--- src/rtl/zone_stream_ctrl_if.sv ---
// LED stream handshake between zone_stream_ctrl (master) and the WS2812 serializer (slave).
interface zone_stream_ctrl_if;
  logic [23:0] led_data;
  logic        led_valid;
  logic        led_ready;

  modport master (output led_data, output led_valid, input led_ready);
  modport slave  (input led_data, input led_valid, output led_ready);
endinterface

--- src/rtl/zone_stream_ctrl.sv ---
// Frame sequencer: fills the zone buffer from the averager via nxt requests, then
// streams the buffer to the LED serializer with wrap-around and a latch gap.
module zone_stream_ctrl #(
  parameter int unsigned NUM_ZONES    = 30,
  parameter int unsigned RD_LAT       = 2,
  parameter int unsigned START_OFFSET = 0,
  parameter int unsigned REVERSE      = 0,
  parameter int unsigned GRB_OUT      = 1,
  parameter int unsigned RESET_CYC    = 8000
) (
  input  logic                clk,
  input  logic                rst,
  input  logic                trig,
  input  logic [23:0]         avg_rgb,
  output logic                nxt,
  zone_stream_ctrl_if.master  led,
  output logic [7:0]          zone_idx,
  output logic                busy,
  output logic                overrun
);

  localparam int unsigned IW = $clog2(NUM_ZONES);
  localparam int unsigned GW = $clog2(RESET_CYC + 1);
  localparam logic [7:0]  LAST  = 8'(NUM_ZONES - 1);
  localparam logic [7:0]  START = 8'(START_OFFSET);

  typedef enum logic [2:0] {S_IDLE, S_REQ, S_WAIT, S_STREAM, S_GAP} state_t;

  state_t          state, state_n;
  logic [7:0]      fill, rd, lcnt;
  logic [3:0]      lat;
  logic [GW-1:0]   gcnt;
  logic [23:0]     zbuf [NUM_ZONES];
  logic [23:0]     rd_word;
  logic            sample;
  logic            hs;

  // The averaged colour is valid in the cycle the latency counter runs out.
  assign sample  = (state == S_WAIT) && (lat == 4'd1);
  assign hs      = (state == S_STREAM) && led.led_ready;
  assign rd_word = zbuf[IW'(rd)];

  always_comb begin
    state_n = state;
    unique case (state)
      S_IDLE:   if (trig) state_n = S_REQ;
      S_REQ:    state_n = S_WAIT;
      S_WAIT:   if (sample) state_n = (fill == LAST) ? S_STREAM : S_REQ;
      S_STREAM: if (hs && (lcnt == LAST)) state_n = S_GAP;
      S_GAP:    if (gcnt == GW'(RESET_CYC - 1)) state_n = S_IDLE;
      default:  state_n = S_IDLE;
    endcase
  end

  always_comb begin
    nxt           = (state == S_REQ);
    busy          = (state != S_IDLE);
    led.led_valid = (state == S_STREAM);
    led.led_data  = '0;
    zone_idx      = '0;
    if (state == S_STREAM) begin
      led.led_data = (GRB_OUT != 0) ? {rd_word[15:8], rd_word[23:16], rd_word[7:0]} : rd_word;
      zone_idx     = rd;
    end else if ((state == S_REQ) || (state == S_WAIT)) begin
      zone_idx = fill;
    end
  end

  always_ff @(posedge clk) begin
    if (rst) begin
      state <= S_IDLE;
      fill  <= '0;
      rd    <= '0;
      lcnt  <= '0;
      lat   <= '0;
      gcnt  <= '0;
    end else begin
      state <= state_n;
      unique case (state)
        S_IDLE: if (trig) fill <= '0;
        S_REQ:  lat <= 4'(RD_LAT);
        S_WAIT: begin
          lat <= lat - 4'd1;
          if (sample) begin
            if (fill == LAST) begin
              rd   <= START;
              lcnt <= '0;
            end else begin
              fill <= fill + 8'd1;
            end
          end
        end
        S_STREAM: begin
          if (hs) begin
            if (REVERSE != 0) rd <= (rd == 8'd0) ? LAST : rd - 8'd1;
            else              rd <= (rd == LAST) ? 8'd0 : rd + 8'd1;
            lcnt <= lcnt + 8'd1;
            gcnt <= '0;
          end
        end
        S_GAP:   gcnt <= gcnt + GW'(1);
        default: ;
      endcase
    end
  end

  always_ff @(posedge clk) begin
    if (rst) overrun <= 1'b0;
    else if (trig && (state != S_IDLE)) overrun <= 1'b1;
  end

  always_ff @(posedge clk) begin
    if (!rst && sample) zbuf[IW'(fill)] <= avg_rgb;
  end

endmodule

--- src/flat_wrapper.sv ---
// flat-port wrapper written by rule: the top's interface ports become plain ports
module zone_stream_ctrl_flat 
#(
  parameter int unsigned NUM_ZONES    = 30,
  parameter int unsigned RD_LAT       = 2,
  parameter int unsigned START_OFFSET = 0,
  parameter int unsigned REVERSE      = 0,
  parameter int unsigned GRB_OUT      = 1,
  parameter int unsigned RESET_CYC    = 8000
)
  (clk, rst, trig, avg_rgb, nxt, zone_idx, busy, overrun, led_led_data, led_led_valid, led_led_ready);
  zone_stream_ctrl_if led_i ();
  input  logic clk;
  input  logic rst;
  input  logic trig;
  input  logic [23:0] avg_rgb;
  output logic nxt;
  output logic [7:0] zone_idx;
  output logic busy;
  output logic overrun;
  output wire logic [$bits(led_i.led_data)-1:0] led_led_data;
  output wire logic [$bits(led_i.led_valid)-1:0] led_led_valid;
  input wire logic [$bits(led_i.led_ready)-1:0] led_led_ready;
  assign led_led_data = led_i.led_data;
  assign led_led_valid = led_i.led_valid;
  assign led_i.led_ready = led_led_ready;
  zone_stream_ctrl #(.NUM_ZONES(NUM_ZONES), .RD_LAT(RD_LAT), .START_OFFSET(START_OFFSET), .REVERSE(REVERSE), .GRB_OUT(GRB_OUT), .RESET_CYC(RESET_CYC)) u_core (.clk(clk), .rst(rst), .trig(trig), .avg_rgb(avg_rgb), .nxt(nxt), .led(led_i), .zone_idx(zone_idx), .busy(busy), .overrun(overrun));
endmodule
--- config.mk ---
export PLATFORM = asap7
export DESIGN_NAME = zone_stream_ctrl_flat
export DESIGN_NICKNAME = d
export VERILOG_FILES = /design/src/rtl/zone_stream_ctrl_if.sv /design/src/rtl/zone_stream_ctrl.sv /design/src/flat_wrapper.sv
export SDC_FILE = /design/constraint.sdc
export NUM_CORES = 1
export LEC_CHECK = 0
export BUFFER_PORTS_ARGS = -buffer_cell BUFx2_ASAP7_75t_R
export CORE_AREA = 1 1 32.3 32.5
export CORNER = WC
export CTS_BUF_LIST = BUFx4_ASAP7_75t_R
export DETAILED_ROUTE_END_ITERATION = 16
export DIE_AREA = 0 0 33.3 33.5
export GPL_TIMING_DRIVEN = 0
export PLACE_DENSITY = 0.73
export SLEW_MARGIN = 15
export SYNTH_ARGS = -nofsm -noshare
export SYNTH_HDL_FRONTEND = slang
export SYNTH_SLANG_ARGS = --single-unit
--- constraint.sdc ---
# times in ps, capacitances in fF
create_clock -name clk -period 865 [get_ports clk]
set_input_delay 86.5 -clock clk [delete_from_list [all_inputs] [get_ports clk]]
set_output_delay 86.5 -clock clk [all_outputs]
set_load 1 [all_outputs]
--- asap7_excerpts/config.mk ---
# From asap7/config.mk (excerpt)
# A value set with ?= is a default, which the design's own settings replace.
export DONT_USE_CELLS          = *x1p*_ASAP7* *xp*_ASAP7*
export DONT_USE_CELLS          += SDF* ICG*
export IO_PLACER_H             ?= M4
export IO_PLACER_V             ?= M5
export MIN_ROUTING_LAYER       ?= M2
export MIN_CLK_ROUTING_LAYER   ?= M4
export MAX_ROUTING_LAYER       ?= M7
--- asap7_excerpts/tech.lef ---
# From asap7/lef/asap7_tech_1x_201209.lef (excerpt)
LAYER M2
  TYPE ROUTING ;
  DIRECTION HORIZONTAL ;
  WIDTH 0.018 ;
  PITCH 0.045 0.036 ;
END M2
LAYER M3
  TYPE ROUTING ;
  DIRECTION VERTICAL ;
  PITCH 0.036 ;
  WIDTH 0.018 ;
END M3
LAYER M4
  TYPE ROUTING ;
  DIRECTION HORIZONTAL ;
  PITCH 0.048 ;
  WIDTH 0.024 ;
END M4
LAYER M5
  TYPE ROUTING ;
  DIRECTION VERTICAL ;
  PITCH 0.048 ;
  WIDTH 0.024 ;
END M5
LAYER M6
  TYPE ROUTING ;
  DIRECTION HORIZONTAL ;
  PITCH 0.064 ;
  WIDTH 0.032 ;
END M6
LAYER M7
  TYPE ROUTING ;
  DIRECTION VERTICAL ;
  PITCH 0.064 ;
  WIDTH 0.032 ;
  TYPE ROUTING ;
  DIRECTION VERTICAL ;
END M7
# From asap7/lef/asap7sc7p5t_28_R_1x_220121a.lef (excerpt)
SITE asap7sc7p5t
  CLASS CORE ;
  SIZE 0.054 BY 0.270 ;
END asap7sc7p5t
--- asap7_excerpts/setRC.tcl ---
# From asap7/setRC.tcl (excerpt)
# kohm/um and fF/um, for estimates until the routed wires are extracted.
set_layer_rc -layer M2 -resistance 4.62311E-02 -capacitance 1.84542E-01
set_layer_rc -layer M3 -resistance 3.63251E-02 -capacitance 1.53955E-01
set_layer_rc -layer M4 -resistance 2.03083E-02 -capacitance 1.89434E-01
set_layer_rc -layer M5 -resistance 1.93005E-02 -capacitance 1.71593E-01
set_layer_rc -layer M6 -resistance 1.18619E-02 -capacitance 1.76146E-01
set_layer_rc -layer M7 -resistance 1.25311E-02 -capacitance 1.47030E-01
set_wire_rc -signal -resistance 3.23151E-02 -capacitance 1.73323E-01
set_wire_rc -clock -resistance 5.13971E-02 -capacitance 1.44549E-01
--- asap7_excerpts/cells.lib ---
/* Parts of the Liberty data used for synthesis and timing (excerpt, values as in the source). It
   holds, for a selection of cell families, the type with the most instances after synthesis (run
   1). It also covers part of the worst setup path after synthesis (run 1). Some of that path's arcs
   have their delay table, with only the index points near the path's slews and loads. All files
   have the units and conditions of the first. Other cells, attributes and tables are omitted. */
/* asap7/lib/NLDM/asap7sc7p5t_AO_RVT_SS_nldm_211120.lib.gz */
library (asap7sc7p5t_AO_RVT_SS_nldm_211120) {
  delay_model : table_lookup;
  capacitive_load_unit (1,ff);
  leakage_power_unit : "1pW";
  time_unit : "1ps";
  voltage_unit : "1V";
  nom_temperature : 100;
  nom_voltage : 0.63;
  operating_conditions (PVT_0P63V_100C) {
    process : 1;
    temperature : 100;
    voltage : 0.63;
  }
  lu_table_template (delay_template_7x7_x1) {
    variable_1 : input_net_transition;
    variable_2 : total_output_net_capacitance;
  }
  cell (AO21x1_ASAP7_75t_R) {
    area : 0.08748;
    pin (Y) {
      direction : output;
      function : "(A1 * A2) + (B)";
      max_capacitance : 46.08;
      timing () {
        related_pin : "A2";
        timing_sense : positive_unate;
        timing_type : combinational;
        cell_rise (delay_template_7x7_x1) {
          index_1 ("40, 80");
          index_2 ("0.72, 1.44, 2.88");
          values ( \
            "34.8006, 40.0565, 49.6817", \
            "42.3147, 47.6701, 57.4692" \
          );
        }
      }
    }
    pin (A1) {
      direction : input;
      capacitance : 0.514506;
      rise_capacitance : 0.514506;
      fall_capacitance : 0.50706;
    }
    pin (A2) {
      direction : input;
      capacitance : 0.528252;
      rise_capacitance : 0.528014;
      fall_capacitance : 0.528252;
    }
    pin (B) {
      direction : input;
      capacitance : 0.529141;
      rise_capacitance : 0.525341;
      fall_capacitance : 0.529141;
    }
  }
}
/* asap7/lib/NLDM/asap7sc7p5t_INVBUF_RVT_SS_nldm_220122.lib.gz */
library (asap7sc7p5t_INVBUF_RVT_SS_nldm_211120) {
  lu_table_template (delay_template_7x7_x1) {
    variable_1 : input_net_transition;
    variable_2 : total_output_net_capacitance;
  }
  cell (BUFx2_ASAP7_75t_R) {
    area : 0.0729;
    pin (Y) {
      direction : output;
      function : "A";
      max_capacitance : 92.16;
      timing () {
        related_pin : "A";
        timing_sense : positive_unate;
        timing_type : combinational;
        cell_rise (delay_template_7x7_x1) {
          index_1 ("20, 40, 80");
          index_2 ("1.44, 2.88, 5.76, 11.52, 23.04");
          values ( \
            "29.897, 35.1704, 44.8399, 63.53, 100.531", \
            "36.702, 41.9959, 51.6744, 70.2806, 107.291", \
            "46.8935, 52.3365, 62.1418, 80.8792, 117.768" \
          );
        }
      }
    }
    pin (A) {
      direction : input;
      capacitance : 0.5065;
      rise_capacitance : 0.5065;
      fall_capacitance : 0.506375;
    }
  }
  cell (INVx1_ASAP7_75t_R) {
    area : 0.04374;
    pin (Y) {
      direction : output;
      function : "!A";
      max_capacitance : 46.08;
      timing () {
        related_pin : "A";
        timing_sense : negative_unate;
        timing_type : combinational;
        cell_rise (delay_template_7x7_x1) {
          index_1 ("20, 40, 80");
          index_2 ("2.88, 5.76");
          values ( \
            "29.3156, 47.7034", \
            "36.9058, 55.3468", \
            "49.924, 70.5385" \
          );
        }
      }
    }
    pin (A) {
      direction : input;
      capacitance : 0.578766;
      rise_capacitance : 0.578766;
      fall_capacitance : 0.578112;
    }
  }
}
/* asap7/lib/NLDM/asap7sc7p5t_OA_RVT_SS_nldm_211120.lib.gz */
library (asap7sc7p5t_OA_RVT_SS_nldm_211120) {
  lu_table_template (delay_template_7x7_x1) {
    variable_1 : input_net_transition;
    variable_2 : total_output_net_capacitance;
  }
  cell (OA211x2_ASAP7_75t_R) {
    area : 0.11664;
    pin (Y) {
      direction : output;
      function : "(A1 * B * C) + (A2 * B * C)";
      max_capacitance : 92.16;
      timing () {
        related_pin : "A1";
        timing_sense : positive_unate;
        timing_type : combinational;
        cell_fall (delay_template_7x7_x1) {
          index_1 ("10, 20");
          index_2 ("1.44, 2.88");
          values ( \
            "49.9649, 56.0692", \
            "52.2261, 58.3237" \
          );
        }
      }
    }
    pin (A1) {
      direction : input;
      capacitance : 0.452518;
      rise_capacitance : 0.450054;
      fall_capacitance : 0.452518;
    }
    pin (A2) {
      direction : input;
      capacitance : 0.481403;
      rise_capacitance : 0.481403;
      fall_capacitance : 0.480953;
    }
    pin (B) {
      direction : input;
      capacitance : 0.364942;
      rise_capacitance : 0.364942;
      fall_capacitance : 0.359935;
    }
    pin (C) {
      direction : input;
      capacitance : 0.375156;
      rise_capacitance : 0.375156;
      fall_capacitance : 0.368269;
    }
  }
  cell (OA21x2_ASAP7_75t_R) {
    area : 0.10206;
    leakage_power () {
      value : 2495.68;
    }
    pin (Y) {
      direction : output;
      function : "(A1 * B) + (A2 * B)";
      max_capacitance : 92.16;
    }
    pin (A1) {
      direction : input;
      capacitance : 0.513005;
      rise_capacitance : 0.508331;
      fall_capacitance : 0.513005;
    }
    pin (A2) {
      direction : input;
      capacitance : 0.542924;
      rise_capacitance : 0.542924;
      fall_capacitance : 0.542145;
    }
    pin (B) {
      direction : input;
      capacitance : 0.531608;
      rise_capacitance : 0.531608;
      fall_capacitance : 0.525547;
    }
  }
}
/* asap7/lib/NLDM/asap7sc7p5t_SEQ_RVT_SS_nldm_220123.lib */
library (asap7sc7p5t_SEQ_RVT_SS_nldm_220123) {
  lu_table_template (delay_template_7x7) {
    variable_1 : input_net_transition;
    variable_2 : total_output_net_capacitance;
  }
  cell (DFFHQNx1_ASAP7_75t_R) {
    area : 0.2916;
    leakage_power () {
      value : 3148.24;
    }
    pin (QN) {
      direction : output;
      function : "IQN";
      max_capacitance : 46.08;
      timing () {
        related_pin : "CLK";
        timing_sense : non_unate;
        timing_type : rising_edge;
        cell_fall (delay_template_7x7) {
          index_1 ("5, 10, 20");
          index_2 ("1.44, 2.88");
          values ( \
            "77.2515, 90.3294", \
            "79.0601, 92.1511", \
            "82.6789, 95.7604" \
          );
        }
      }
    }
    pin (CLK) {
      direction : input;
      capacitance : 0.446638;
      rise_capacitance : 0.446567;
      fall_capacitance : 0.446638;
    }
    pin (D) {
      direction : input;
      capacitance : 0.524726;
      rise_capacitance : 0.524726;
      fall_capacitance : 0.518657;
    }
    ff (IQN,IQNN) {
      clocked_on : "CLK";
      next_state : "!D";
    }
  }
}
/* asap7/lib/NLDM/asap7sc7p5t_SIMPLE_RVT_SS_nldm_211120.lib.gz */
library (asap7sc7p5t_SIMPLE_RVT_SS_nldm_211120) {
  lu_table_template (delay_template_7x7_x1) {
    variable_1 : input_net_transition;
    variable_2 : total_output_net_capacitance;
  }
  cell (AND3x1_ASAP7_75t_R) {
    area : 0.08748;
    pin (Y) {
      direction : output;
      function : "(A * B * C)";
      max_capacitance : 46.08;
      timing () {
        related_pin : "C";
        timing_sense : positive_unate;
        timing_type : combinational;
        cell_fall (delay_template_7x7_x1) {
          index_1 ("20, 40, 80");
          index_2 ("0.72, 1.44");
          values ( \
            "27.5578, 31.6213", \
            "34.0864, 38.1808", \
            "43.0254, 47.39" \
          );
        }
      }
    }
    pin (A) {
      direction : input;
      capacitance : 0.548668;
      rise_capacitance : 0.547046;
      fall_capacitance : 0.548668;
    }
    pin (B) {
      direction : input;
      capacitance : 0.511133;
      rise_capacitance : 0.511133;
      fall_capacitance : 0.501984;
    }
    pin (C) {
      direction : input;
      capacitance : 0.510343;
      rise_capacitance : 0.510343;
      fall_capacitance : 0.499426;
    }
  }
  cell (NAND2x1_ASAP7_75t_R) {
    area : 0.08748;
    leakage_power () {
      value : 1019.9;
    }
    pin (Y) {
      direction : output;
      function : "(!A) + (!B)";
      max_capacitance : 46.08;
    }
    pin (A) {
      direction : input;
      capacitance : 0.924899;
      rise_capacitance : 0.924899;
      fall_capacitance : 0.89242;
    }
    pin (B) {
      direction : input;
      capacitance : 0.924444;
      rise_capacitance : 0.924352;
      fall_capacitance : 0.924444;
    }
  }
}
* After elaboration in Yosys (flattened, before gate mapping)
Memory sizes are Yosys's and may differ from the RTL's. A register that Yosys moved wholly into a read port is not among the register bits.
Index checks and enable logic that the tools add are counted.
** Storage, ports and cells
- Bits in writable memories :: 720
- Output and inout bits :: 36
- Word-level logic and storage cells :: 73
- Memories :: 1
- Input bits :: 28
- Register bits after elaboration :: 45
** Memories
- u_core.zbuf :: depth 30, bits a word 24, rd ports 1, clocked after Yosys merged registers in 1, write ports 1, line zone_stream_ctrl.sv:33 : logic [23:0] zbuf [NUM_ZONES];
** Cells by class
- Add/sub/neg operators :: 5
- Equal/unequal tests :: 16
- Reduce and logical (&&, ||, !) cells :: 17
- Multiplexer cells :: 27
** Operators with widths (number)
- two-way mux 8 bit :: 10
- one-hot mux 8 bit (2 select lines) :: 3
- one-hot mux 13 bit (2 select lines) :: 1
- adder 8 x 1 -> 8 bit, second input constant :: 3
- equality test 8 x 5 -> 1 bit, second input constant :: 3
- two-way mux 24 bit :: 1
- one-hot mux 3 bit (5 select lines) :: 1
- adder 13 x 1 -> 13 bit, second input constant :: 1
- equality test 13 bit, second input constant :: 1
- two-way mux 13 bit :: 1
- two-way mux 3 bit :: 4
- AND reduction 4 bit :: 3
- two-way mux 5 bit :: 2
- != test 2 x 1 -> 1 bit, second input constant :: 4
- one-hot mux 4 bit (2 select lines) :: 1
- nonzero test 2 bit :: 4
- equality test 3 x 2 -> 1 bit, second input constant :: 2
- != test 2 bit, second input constant :: 3
- logical AND 1 bit :: 5
- equality test 4 x 1 -> 1 bit, second input constant :: 1
- subtractor 4 x 1 -> 4 bit, second input constant :: 1
- equality test 3 x 1 -> 1 bit, second input constant :: 1
- equality test 3 bit, second input constant :: 1
- logical NOT 3 bit :: 1
- other kinds (6) :: 7

* Logic depth before layout (Yosys ltp)
Gate-level depths: netlist (run 1).
- Depth after elaboration :: 6
- Depth in mapped cells :: 10

* Least setup slack after synthesis (run 1)
No wires, ideal clock.
- Path type :: register to output
- Start :: reg (tool-made name)
- End :: out led_led_data[20]
- Path buffers :: 4
- Cell stages (with the launch flop) :: 10
- Arrival :: 460.9 ps
- Setup slack :: 317.6 ps
- Required time :: 778.5 ps
- Path through :: DFFHQNx1 -> INVx1 -> BUFx2 -> BUFx2 -> BUFx2 -> AO21x1 -> AOI22x1 -> AND3x1 -> OA211x2 -> BUFx2
** RTL lines
- end, declared :: line flat_wrapper.sv:21 : output wire logic [$bits(led_i.led_data)-1:0] led_led_data;

* Use of the excerpt's cells after synthesis (run 1)
** Cells by type
- NAND2x1 :: number 972, total area 85.031 um^2
- DFFHQNx1 :: number 770, total area 224.532 um^2
- OA21x2 :: number 731, total area 74.606 um^2
- BUFx2 :: number 335, total area 24.422 um^2
- OA211x2 :: number 302, total area 35.225 um^2
- INVx1 :: number 284, total area 12.422 um^2
- AO21x1 :: number 123, total area 10.760 um^2
- AND3x1 :: number 36, total area 3.149 um^2
- other types (27) :: number 572, total area 62.475 um^2
- all cells :: number 4125, total area 532.622 um^2

* Worst setup path after synthesis (run 1), arc by arc
No wires, ideal clock.
** Launch
- Path type :: register to output
- Clock arrival at the launching flip-flop :: 0.0 ps
** Arcs
- DFFHQNx1 :: arc CLK->QN, edges rise->fall, slew at the input 0.0 ps, fanout 3, output load 1.59 fF, arc delay 76.8 ps
- INVx1 :: arc A->Y, edges fall->rise, slew at the input 41.7 ps, fanout 10, output load 5.06 fF, arc delay 51.5 ps
- BUFx2 :: arc A->Y, edges rise->rise, slew at the input 78.2 ps, fanout 10, output load 4.15 fF, arc delay 56.2 ps
- BUFx2 :: arc A->Y, edges rise->rise, slew at the input 36.9 ps, fanout 10, output load 5.19 fF, arc delay 48.7 ps
- BUFx2 :: arc A->Y, edges rise->rise, slew at the input 42.6 ps, fanout 10, output load 9.22 fF, arc delay 63.5 ps
- AO21x1 :: arc A2->Y, edges rise->rise, slew at the input 70.7 ps, fanout 1, output load 0.90 fF, arc delay 41.9 ps
- AOI22x1 :: arc B1->Y, edges rise->fall, slew at the input 21.4 ps, fanout 1, output load 0.50 fF, arc delay 16.0 ps
- AND3x1 :: arc C->Y, edges fall->fall, slew at the input 27.9 ps, fanout 1, output load 0.45 fF, arc delay 28.6 ps
- OA211x2 :: arc A1->Y, edges fall->fall, slew at the input 10.5 ps, fanout 1, output load 0.51 fF, arc delay 46.1 ps
- BUFx2 :: arc A->Y, edges fall->fall, slew at the input 19.7 ps, fanout 1, output load 1.00 fF, arc delay 31.4 ps
** At the end point
- Arrival :: 460.9 ps
- Required time :: 778.5 ps
- Setup slack :: 317.6 ps

==> impl_metrics.json, run 1 <==
{
  "grt_max_degree": 17,
  "dieArea_sq_mm": 0.001116,
  "initial_utilization": 0.5439,
  "reg2regPathDepth": 7,
  "maxSlewViolCount": 0,
  "fin_skew_ps": 17.81,
  "grt_pass1_wl_microns": 21500,
  "switching_power_w": 0.0004213,
  "drive_gt1_frac": 0.4528,
  "netlist_instances": 4125,
  "ff2ff_setup_slack_ps": 268,
  "leakagePower_nw": 7147,
  "worstHoldEndpoint": "u_core.zbuf[12][11]",
  "io_pins": 64,
  "firstDrtPassIters": 5,
  "cellPowerDensity_mw_per_mm2": 3025,
  "intPower_w": 0.001309,
  "rsz0062_at_grt": "true",
  "clkPwrFrac": 0.377,
  "avgSynthCellArea_sq_um": 0.1291,
  "hold_viol": 0,
  "p_seq_frac": 0.514,
  "ir_drop_mv": 1.151,
  "drc": 0,
  "fin_util": 0.5867,
  "r2r-end": "u_core.zbuf[1][12]",
  "r2r-start": "u_core.state[0]",
  "slowest_stage": "DFFHQNx1",
  "cts_tree": "done",
  "syn_nets": 4153,
  "clock_sinks": 770,
  "finalInstanceArea_sq_um": 574.5,
  "yosys.area.top_type": "DFFHQNx1",
  "die_height_microns": 33.50,
  "final.period_utilization": 0.9822,
  "worstSetupEndpointType": "primary output",
  "cts_max_level": 4,
  "core_area_sq_um": 979.3,
  "grt-ovfl-total": 0,
  "p_comb_frac": 0.109,
  "dp_hpwl_microns": 11040,
  "maxCapViolations": 0,
  "cp_cell_sequence": "BUFx2, AND2x2, INVx1, BUFx2, OA33x2, AO21x1, OA211x2, BUFx2, BUFx2",
  "relSlewSlack": 0.5302,
  "wl_per_cell_microns": 3.221,
  "antenna_cells": 0,
  "grtUsageTotal": 0.1619,
  "routabilityCongestion": 0.6576,
  "place_area_sq_um": 544.0,
  "grt_pass1_vias": 34050,
  "clock_latency_ps": 188,
  "hold-worst-slack_ps": 20.21,
  "viasPerCell": 8.349,
  "fin_nets": 4409,
  "critPathMostFrequentCell": "BUFx2",
  "finalCriticalPeriod_ps": 849.6,
  "worst_slew_pin_slew_ps": 150.3,
  "holdCritStartpoint": "avg_rgb[11]",
  "die_x_microns": 33.30,
  "crit_type": "reg2out",
  "drt_iter0_markers": 992,
  "yosysWarnings": 1,
  "outcome": "finished, final reports clean",
  "cp.required_ps": 779,
  "instances_no_fill": 4768,
  "clkTransAtPathRegs_ps": 27,
  "synth_area_sq_um": 532.6,
  "hold_class": "in2reg",
  "dp_cells": 4455,
  "slowest_delay_ps": 86,
  "p_sw_frac": 0.2424,
  "ctsRootBufferMaster": "BUFx4",
  "cts_buffers": 140,
  "setup_viol": 0,
  "cp_num_buf_inv": 5,
  "layout_common_cells": "NAND2x1, DFFHQNx1, OA21x2",
  "final.setup.tns_ps": 0,
  "ys_seq_area_frac": 0.4216,
  "final_antenna_net_count": 0,
  "place.port_buffers": 39,
  "synth_seq_cells": 770,
  "synth.distinct_cells": 35,
  "route.vias.total": 39810,
  "max_freq_mhz": 1177,
  "worstPathArrival_ps": 763,
  "final_common_cell": "NAND2x1",
  "totalWireLength_microns": 15360,
  "ys_top_cells_by_area": "DFFHQNx1, NAND2x1, OA21x2, OA211x2, BUFx2",
  "crit_family": "buffers and inverters",
  "num_rows": 116,
  "holdPathStages": 4,
  "clk_path_buf_depth": 3,
  "synth_largest_type_area_fraction": 0.4216,
  "cp-start-kind": "flip-flop",
  "area_growth_pct": 7.864,
  "cp_max_fo": 10
}
-- flip-flops by register name (all words and copies together) (netlist names), named ones only --
| name | count |
|---|---|
| u_core.state | 3 |
| u_core.rd | 8 |
| u_core.lat | 4 |
| u_core.gcnt | 13 |
| u_core.fill | 8 |
| u_core.zbuf | 720 |
| u_core.overrun | 1 |
| u_core.lcnt | 8 |
-- cells in the mapped netlist --
cell type,n
AOI21x1,34
BUFx3,67
AO221x1,27
NOR3x1,2
OA33x2,48
OAI22x1,1
OA31x2,1
OR4x1,29
NOR2x1,19
AO22x1,8
NAND2x1,972
OR3x1,47
INVx1,284
OR5x1,20
AND4x1,6
INVx2,1
DFFHQNx1,770
AOI211x1,2
AND3x1,36
AO31x2,8
BUFx2,335
AND5x1,4
AO32x1,7
AO21x1,123
BUFx4f,27
NAND2x2,1
OAI21x1,39
AND2x2,89
OA21x2,731
AOI22x1,25
OA211x2,302
OR2x2,57
BUFx6f,1
NAND3x1,1
OA222x2,1
-- what timing repair did --
action / CTS / global route
gates resized for setup: 30 / 48
endpoints found under the setup margin: 24 / 24
hold buffers: 64 / 11
cloned: 0 / 0
setup buffers: 0 / 1
hold endpoints to repair: 723 / 157
-- power by group through the flow --
stage          clock network (W)  logic, W  registers [W]
2_1_floorplan                  0  0.000153       0.000915
3_3_place_gp                   0  0.000178       0.000918
3_5_place_dp                   0  0.000179       0.000918
4_1_cts                 0.000651  0.000186       0.000893
5_1_grt                 0.000684  0.000196       0.000896
6_report                0.000656  0.000189       0.000893
-- metrics by stage --
step | worst slack [ps] | power (W)
after global routing | -6.133 | 0.001775
after detailed placement | 123.8 | 0.001097
final | 15.38 | 0.001738
after floorplan | 317.6 | 0.001068
after global placement | 124.3 | 0.001096
after CTS | 1.180 | 0.001730
-- how the worst max path moves through the flow --
stage	endpoint	slack, ps	cells after the start
2_1_floorplan	led_led_data[20]	318	9
3_3_place_gp	led_led_data[2]	124	9
3_5_place_dp	led_led_data[0]	124	9
4_1_cts	led_led_data[16]	1	10
5_1_grt	led_led_data[6]	-6	10
6_report	led_led_data[5]	15	9
-- tightest hold or removal path, cell delays in order --
cell and delay, ps:
BUFx2 24, BUFx2 33, BUFx2 39, OA21x2 38
-- per-layer routing --
metal / global-route usage / wire [microns] / share of wire / up-vias
M1: - / - / - / 14410
M4: 0.05019 / 1968 / 0.13 / 442
M2: 0.3607 / 5286 / 0.34 / 21930
M5: 0.05033 / 686 / 0.045 / 8
M7: 0 / 1 / 0.000065 / -
M3: 0.3292 / 7394 / 0.48 / 3012
M6: 0.001488 / 19 / 0.0012 / 2
-- cells by family (layout without fill, tap and decap cells) --
kind of cell    after synthesis  count (layout)  synth area share
flops                       770             770            0.4216
buf+inv                     715            1067           0.08647
simple gates               1283            1283            0.2135
compound gates             1357            1357            0.2784
-- final cells by class --
class	instances	area [sq um]
fill	5288	404.7
multi-input combinational	2640	262.3
sequential	770	224.5
buffer	429	35.11
clock buffer	212	21.64
inverter	285	12.52
tap	291	8.486
timing repair buffer	115	8.384
clock inverter	26	1.560
(Power assumes the default switching activity.)
==> inputs of run 2 (changes only) <==
--- a/config.mk
+++ b/config.mk
@@ -6,13 +6,12 @@
 export NUM_CORES = 1
 export LEC_CHECK = 0
 export BUFFER_PORTS_ARGS = -buffer_cell BUFx2_ASAP7_75t_R
-export CORE_AREA = 1 1 32.3 32.5
+export CORE_AREA = 1 1 43.3 43.5
 export CORNER = WC
 export CTS_BUF_LIST = BUFx4_ASAP7_75t_R
 export DETAILED_ROUTE_END_ITERATION = 16
-export DIE_AREA = 0 0 33.3 33.5
+export DIE_AREA = 0 0 44.3 44.5
 export GPL_TIMING_DRIVEN = 0
-export PLACE_DENSITY = 0.73
 export SLEW_MARGIN = 15
 export SYNTH_ARGS = -nofsm -noshare
 export SYNTH_HDL_FRONTEND = slang
==> impl_metrics.json, run 2 (same netlist as run 1, synthesis figures left out) <==
{
  "rsz0062_at_grt": "true",
  "holdCritStartpoint": "trig",
  "ctsRootBufferMaster": "BUFx4",
  "largest_register": "u_core.zbuf",
  "hold_class": "in2reg",
  "p_sw_frac": 0.2485,
  "cts_tree": "done",
  "reg2regPathDepth": 7,
  "clkTransAtPathRegs_ps": 27,
  "relSlewSlack": 0.5081,
  "maxCapViolations": 0,
  "totalWireLength_microns": 17160,
  "cellPowerDensity_mw_per_mm2": 3000,
  "largestRegisters": "u_core.zbuf: 720 flops, u_core.gcnt: 13 flops",
  "viasPerCell": 8.353,
  "maxSlewViolCount": 0,
  "ff2ff_setup_slack_ps": 256,
  "layout_common_cells": "NAND2x1, DFFHQNx1, OA21x2",
  "wl_m4_microns": 2116,
  "worstSetupEndpointType": "primary output",
  "intPower_w": 0.001305,
  "die_x_microns": 44.30,
  "final_common_cell": "NAND2x1",
  "grt_max_degree": 17,
  "hold_viol": 0,
  "layout_setup_ws_ps": 9.419,
  "route.vias.total": 40730,
  "firstDrtPassIters": 5,
  "place_area_sq_um": 546.9,
  "largest_reg_flops": 720,
  "worstHoldEndpoint": "u_core.state[1]",
  "finalInstanceArea_sq_um": 581.8,
  "die_height_microns": 44.50,
  "p_seq_frac": 0.512,
  "clk_path_buf_depth": 3,
  "hold-worst-slack_ps": 23.21,
  "ir_drop_mv": 1.100,
  "worst_slew_pin_slew_ps": 157.4,
  "core_area_sq_mm": 0.001790,
  "r2r-end": "u_core.zbuf[5][16]",
  "leakagePower_nw": 7351,
  "final_antenna_net_count": 0,
  "cp_max_fo": 10,
  "worstPathArrival_ps": 769,
  "dp_hpwl_microns": 12320,
  "wl_per_cell_microns": 3.519,
  "crit_type": "reg2out",
  "place.port_buffers": 39,
  "clock_latency_ps": 196,
  "grt_pass1_wl_microns": 23330,
  "routabilityCongestion": 0.6780,
  "max_freq_mhz": 1169,
  "fin_skew_ps": 18.03,
  "dieArea_sq_mm": 0.001971,
  "p_comb_frac": 0.111,
  "cts_buffers": 145,
  "switching_power_w": 0.0004337,
  "antenna_cells": 0,
  "wl_m3_microns": 7927,
  "cp-start-kind": "flip-flop",
  "pre_cts_ws_ps": 80.38,
  "setup_viol": 0,
  "num_rows": 157,
  "drive_gt1_frac": 0.4548,
  "cp.required_ps": 779,
  "r2r-start": "u_core.state[0]",
  "wl_m2_microns": 6578,
  "drt_iter0_markers": 960,
  "area_growth_pct": 9.236,
  "grt-ovfl-total": 0,
  "holdPathStages": 6,
  "fillCellCount": 8272,
  "clock_sinks": 770,
  "grt_pass1_vias": 33720,
  "initial_utilization": 0.2975,
  "outcome": "finished, final reports clean",
  "cts_max_level": 4,
  "io_pins": 64,
  "finalCriticalPeriod_ps": 855.6,
  "drc": 0,
  "grtUsageTotal": 0.1004,
  "fin_nets": 4418,
  "clkPwrFrac": 0.377,
  "final.period_utilization": 0.9891
}
==> run 2: changes by cell type in the layout (fill, tap and decap cells not counted), moves of 5 or more <==
cell     before  now
BUFx12f       1   12
INVx2        25   31
INVx4         0    5
BUFx3        77   86
BUFx4f       41   47
BUFx6f       10   30
BUFx2       415  373
BUFx4       212  207
==> run 2: final cells by class <==
type,count,area [sq um],share of cell area
Timing Repair Buffer,121,9.156,0.01574
Clock inverter,33,2.056,0.003533
Inverter,285,12.55,0.02158
Multi-Input combinational cell,2640,262.4,0.4509
Clock buffer,207,21.13,0.03631
Sequential cell,770,224.5,0.3859
Buffer,427,38.56,0.06628
Tap cell,393,11.46,0.01970
==> run 2: worst max-delay path by stage <==
stage | endpoint | start | cells after the start
detailed placement | led_led_data[20] | flip-flop | 10
finish | led_led_data[2] | flip-flop | 9
CTS | led_led_data[11] | flip-flop | 10
global placement | led_led_data[20] | flip-flop | 10
floorplan | led_led_data[20] | flip-flop | 9
global route | led_led_data[3] | flip-flop | 9
==> run 2: critical path: stages, from the launching register on <==
cell	delay, ps
DFFHQNx1	106
BUFx3	48
BUFx6f	38
BUFx3	48
OA211x2	65
OA33x2	68
AO21x1	50
OA211x2	75
BUFx2	36
BUFx2	30
==> run 2: power groups by stage <==
stage	combinational (W)	sequential [W]	clock (W)
CTS	0.000191	0.000894	0.000659
finish	0.000194	0.000894	0.000658
global route	0.000200	0.000896	0.000693
detailed placement	0.000182	0.000919	0
global placement	0.000181	0.000919	0
floorplan	0.000153	0.000915	0
==> run 2: what timing repair did <==
| action | 4_1_cts | 5_1_grt |
|---|---|---|
| setup buffers | 2 | 1 |
| cloned | 1 | 1 |
| gates resized for setup | 78 | 130 |
| setup endpoints to repair | 24 | 24 |
| endpoints found under the hold margin | 725 | 55 |
| pin swaps | 5 | 19 |
| hold buffers | 72 | 5 |
==> run 2: layer usage <==
layer  global-route usage  part of all wire
M3                 0.1944              0.46
M5                0.02103             0.029
M7              0.0006952           0.00076
M6              0.0007496            0.0013
M4                0.04079              0.12
M2                 0.2347              0.38
==> run 2: stage by stage <==
stage	total power [W]	utilization	TNS (ps)	std cells
6_report	0.001746	0.3250	0	4876
5_1_grt	0.001789	0.3250	-63.98	4876
2_1_floorplan	0.001068	-	0	4125
3_5_place_dp	0.001100	0.3055	0	4557
3_3_place_gp	0.001100	0.3055	0	4557
4_1_cts	0.001743	0.3225	-17.91	4872
==> inputs of run 3 (changes only) <==
--- a/config.mk
+++ b/config.mk
@@ -6,11 +6,11 @@
 export NUM_CORES = 1
 export LEC_CHECK = 0
 export BUFFER_PORTS_ARGS = -buffer_cell BUFx2_ASAP7_75t_R
-export CORE_AREA = 1 1 43.3 43.5
+export CORE_AREA = 1 1 35.6 35.8
 export CORNER = WC
 export CTS_BUF_LIST = BUFx4_ASAP7_75t_R
 export DETAILED_ROUTE_END_ITERATION = 16
-export DIE_AREA = 0 0 44.3 44.5
+export DIE_AREA = 0 0 36.6 36.8
 export GPL_TIMING_DRIVEN = 0
 export SLEW_MARGIN = 15
 export SYNTH_ARGS = -nofsm -noshare
==> impl_metrics.json, run 3 (same netlist as run 1, synthesis figures left out) <==
{
  "final.period_utilization": 0.9774,
  "finalCriticalPeriod_ps": 845.4,
  "cts_buffers": 143,
  "clk_path_buf_depth": 3,
  "maxSlewViolCount": 0,
  "dp_cells": 4485,
  "drive_gt1_frac": 0.4561,
  "finalInstanceArea_sq_um": 577.7,
  "cellPowerDensity_mw_per_mm2": 3044,
  "grt_pass1_vias": 33760,
  "intPower_w": 0.001319,
  "core_area_sq_mm": 0.001194,
  "totalWireLength_microns": 16860,
  "wl_per_cell_microns": 3.507,
  "fin_nets": 4414,
  "switching_power_w": 0.0004326,
  "reg2regPathDepth": 7,
  "cts_max_level": 4,
  "grt_pass1_wl_microns": 23030,
  "cts_tree": "done",
  "hold_class": "in2reg",
  "dieArea_sq_mm": 0.001347,
  "ctsRootBufferMaster": "BUFx4",
  "p_sw_frac": 0.2460,
  "p_comb_frac": 0.109,
  "clock_sinks": 770,
  "worst_slew_pin_slew_ps": 153.4,
  "final_common_cell": "NAND2x1",
  "io_pins": 64,
  "place.port_buffers": 39,
  "fillCellCount": 6381,
  "die_height_microns": 36.80,
  "viasPerCell": 8.429,
  "max_freq_mhz": 1183,
  "final_antenna_net_count": 0,
  "grtUsageTotal": 0.1460,
  "largest_reg_flops": 720,
  "leakagePower_nw": 7226,
  "drt_iter0_markers": 916,
  "place_area_sq_um": 544.8,
  "antenna_cells": 0,
  "fin_skew_ps": 12.52,
  "setup_viol": 0,
  "outcome": "finished, final reports clean",
  "routabilityCongestion": 0.6362,
  "grt_max_degree": 17,
  "instances_no_fill": 4807,
  "worstSetupEndpointType": "primary output",
  "p_total_w": 0.001759,
  "clock_latency_ps": 188,
  "maxCapViolations": 0,
  "crit_type": "reg2out",
  "cp-start-kind": "flip-flop",
  "clkPwrFrac": 0.383,
  "firstDrtPassIters": 6,
  "largest_register": "u_core.zbuf",
  "worstPathArrival_ps": 759,
  "cp_max_fo": 10,
  "p_seq_frac": 0.508,
  "clkTransAtPathRegs_ps": 25,
  "relSlewSlack": 0.5205,
  "hold_viol": 0,
  "die_x_microns": 36.60,
  "dp_hpwl_microns": 12200,
  "largestRegisters": "u_core.zbuf: 720 flops, u_core.gcnt: 13 flops",
  "area_growth_pct": 8.456,
  "initial_utilization": 0.4459,
  "cp.required_ps": 779,
  "drc": 0,
  "num_rows": 128,
  "rsz0062_at_grt": "true",
  "route.vias.total": 40520,
  "ir_drop_mv": 0.8162,
  "layout_common_cells": "NAND2x1, DFFHQNx1, OA21x2",
  "grt-ovfl-total": 0,
  "holdPathStages": 4
}
## run 3: cell count changes in the layout (fill, tap and decap cells not counted), sizes merged
cell / change
BUF: +8
INV: -5
## run 3: critical path, cell delays in order (launching register included)
cell	delay [ps]
DFFHQNx2	131
INVx1	54
NAND2x1	56
BUFx3	66
OA33x2	71
AO21x2	53
OA211x2	68
BUFx2	33
BUFx2	29
## run 3: path summary, 6_finish.rpt
path	start	end	slack, ps
max	flip-flop	led_led_data[17]	20
min	rst	u_core.gcnt[3]	13
max reg2reg	u_core.state[0]	u_core.zbuf[14][7]	259
min reg2reg	u_core.zbuf[29][21]	u_core.zbuf[29][21]	97
## run 3: repair_timing
action,in CTS,in global routing
setup buffers,3,0
hold buffers,73,3
pin swaps,0,10
setup endpoints to repair,24,24
gates resized for setup,51,88
hold endpoints to repair,724,21
## run 3: per-stage QoR
| stage | TNS [ps] | utilization | hold WS [ps] | setup slack [ps] |
|---|---|---|---|---|
| floorplan | 0 | - | 94.06 | 317.6 |
| global placement | 0 | 0.4562 | 96.10 | 102.7 |
| detailed placement | 0 | 0.4562 | 96.01 | 102.8 |
| CTS | 0 | 0.4818 | 1.615 | 0.8396 |
| global route | -8.139 | 0.4836 | 0.7441 | -5.066 |
| finish | 0 | 0.4836 | 12.60 | 19.57 |
## run 3: area by class of cell
type | count | area [sq um] | share of cell area
multi-input combinational | 2640 | 262.4 | 0.4543
clock inverter | 28 | 1.735 | 0.003004
tap | 321 | 9.360 | 0.01620
clock buffer | 217 | 22.15 | 0.03834
timing repair buffer | 118 | 8.704 | 0.01507
buffer | 428 | 36.23 | 0.06272
sequential | 770 | 224.5 | 0.3887
inverter | 285 | 12.52 | 0.02168
## run 3: power groups by stage
stage	Clock (W)	Combinational [W]	Sequential, W
CTS	0.000672	0.000190	0.000893
global route	0.000706	0.000199	0.000895
global placement	0	0.000182	0.000918
detailed placement	0	0.000183	0.000918
finish	0.000673	0.000192	0.000893
floorplan	0	0.000153	0.000915
## run 3: routing by layer
metal / global-route usage / routed length [microns] / vias up
M4: 0.05086 / 1926 / 406
M5: 0.02946 / 429 / 22
M2: 0.3347 / 6366 / 22930
M3: 0.2957 / 8098 / 2729
M1: - / - / 14430
M6: 0.001782 / 34 / 2
M7: 0.0003701 / 4 / -
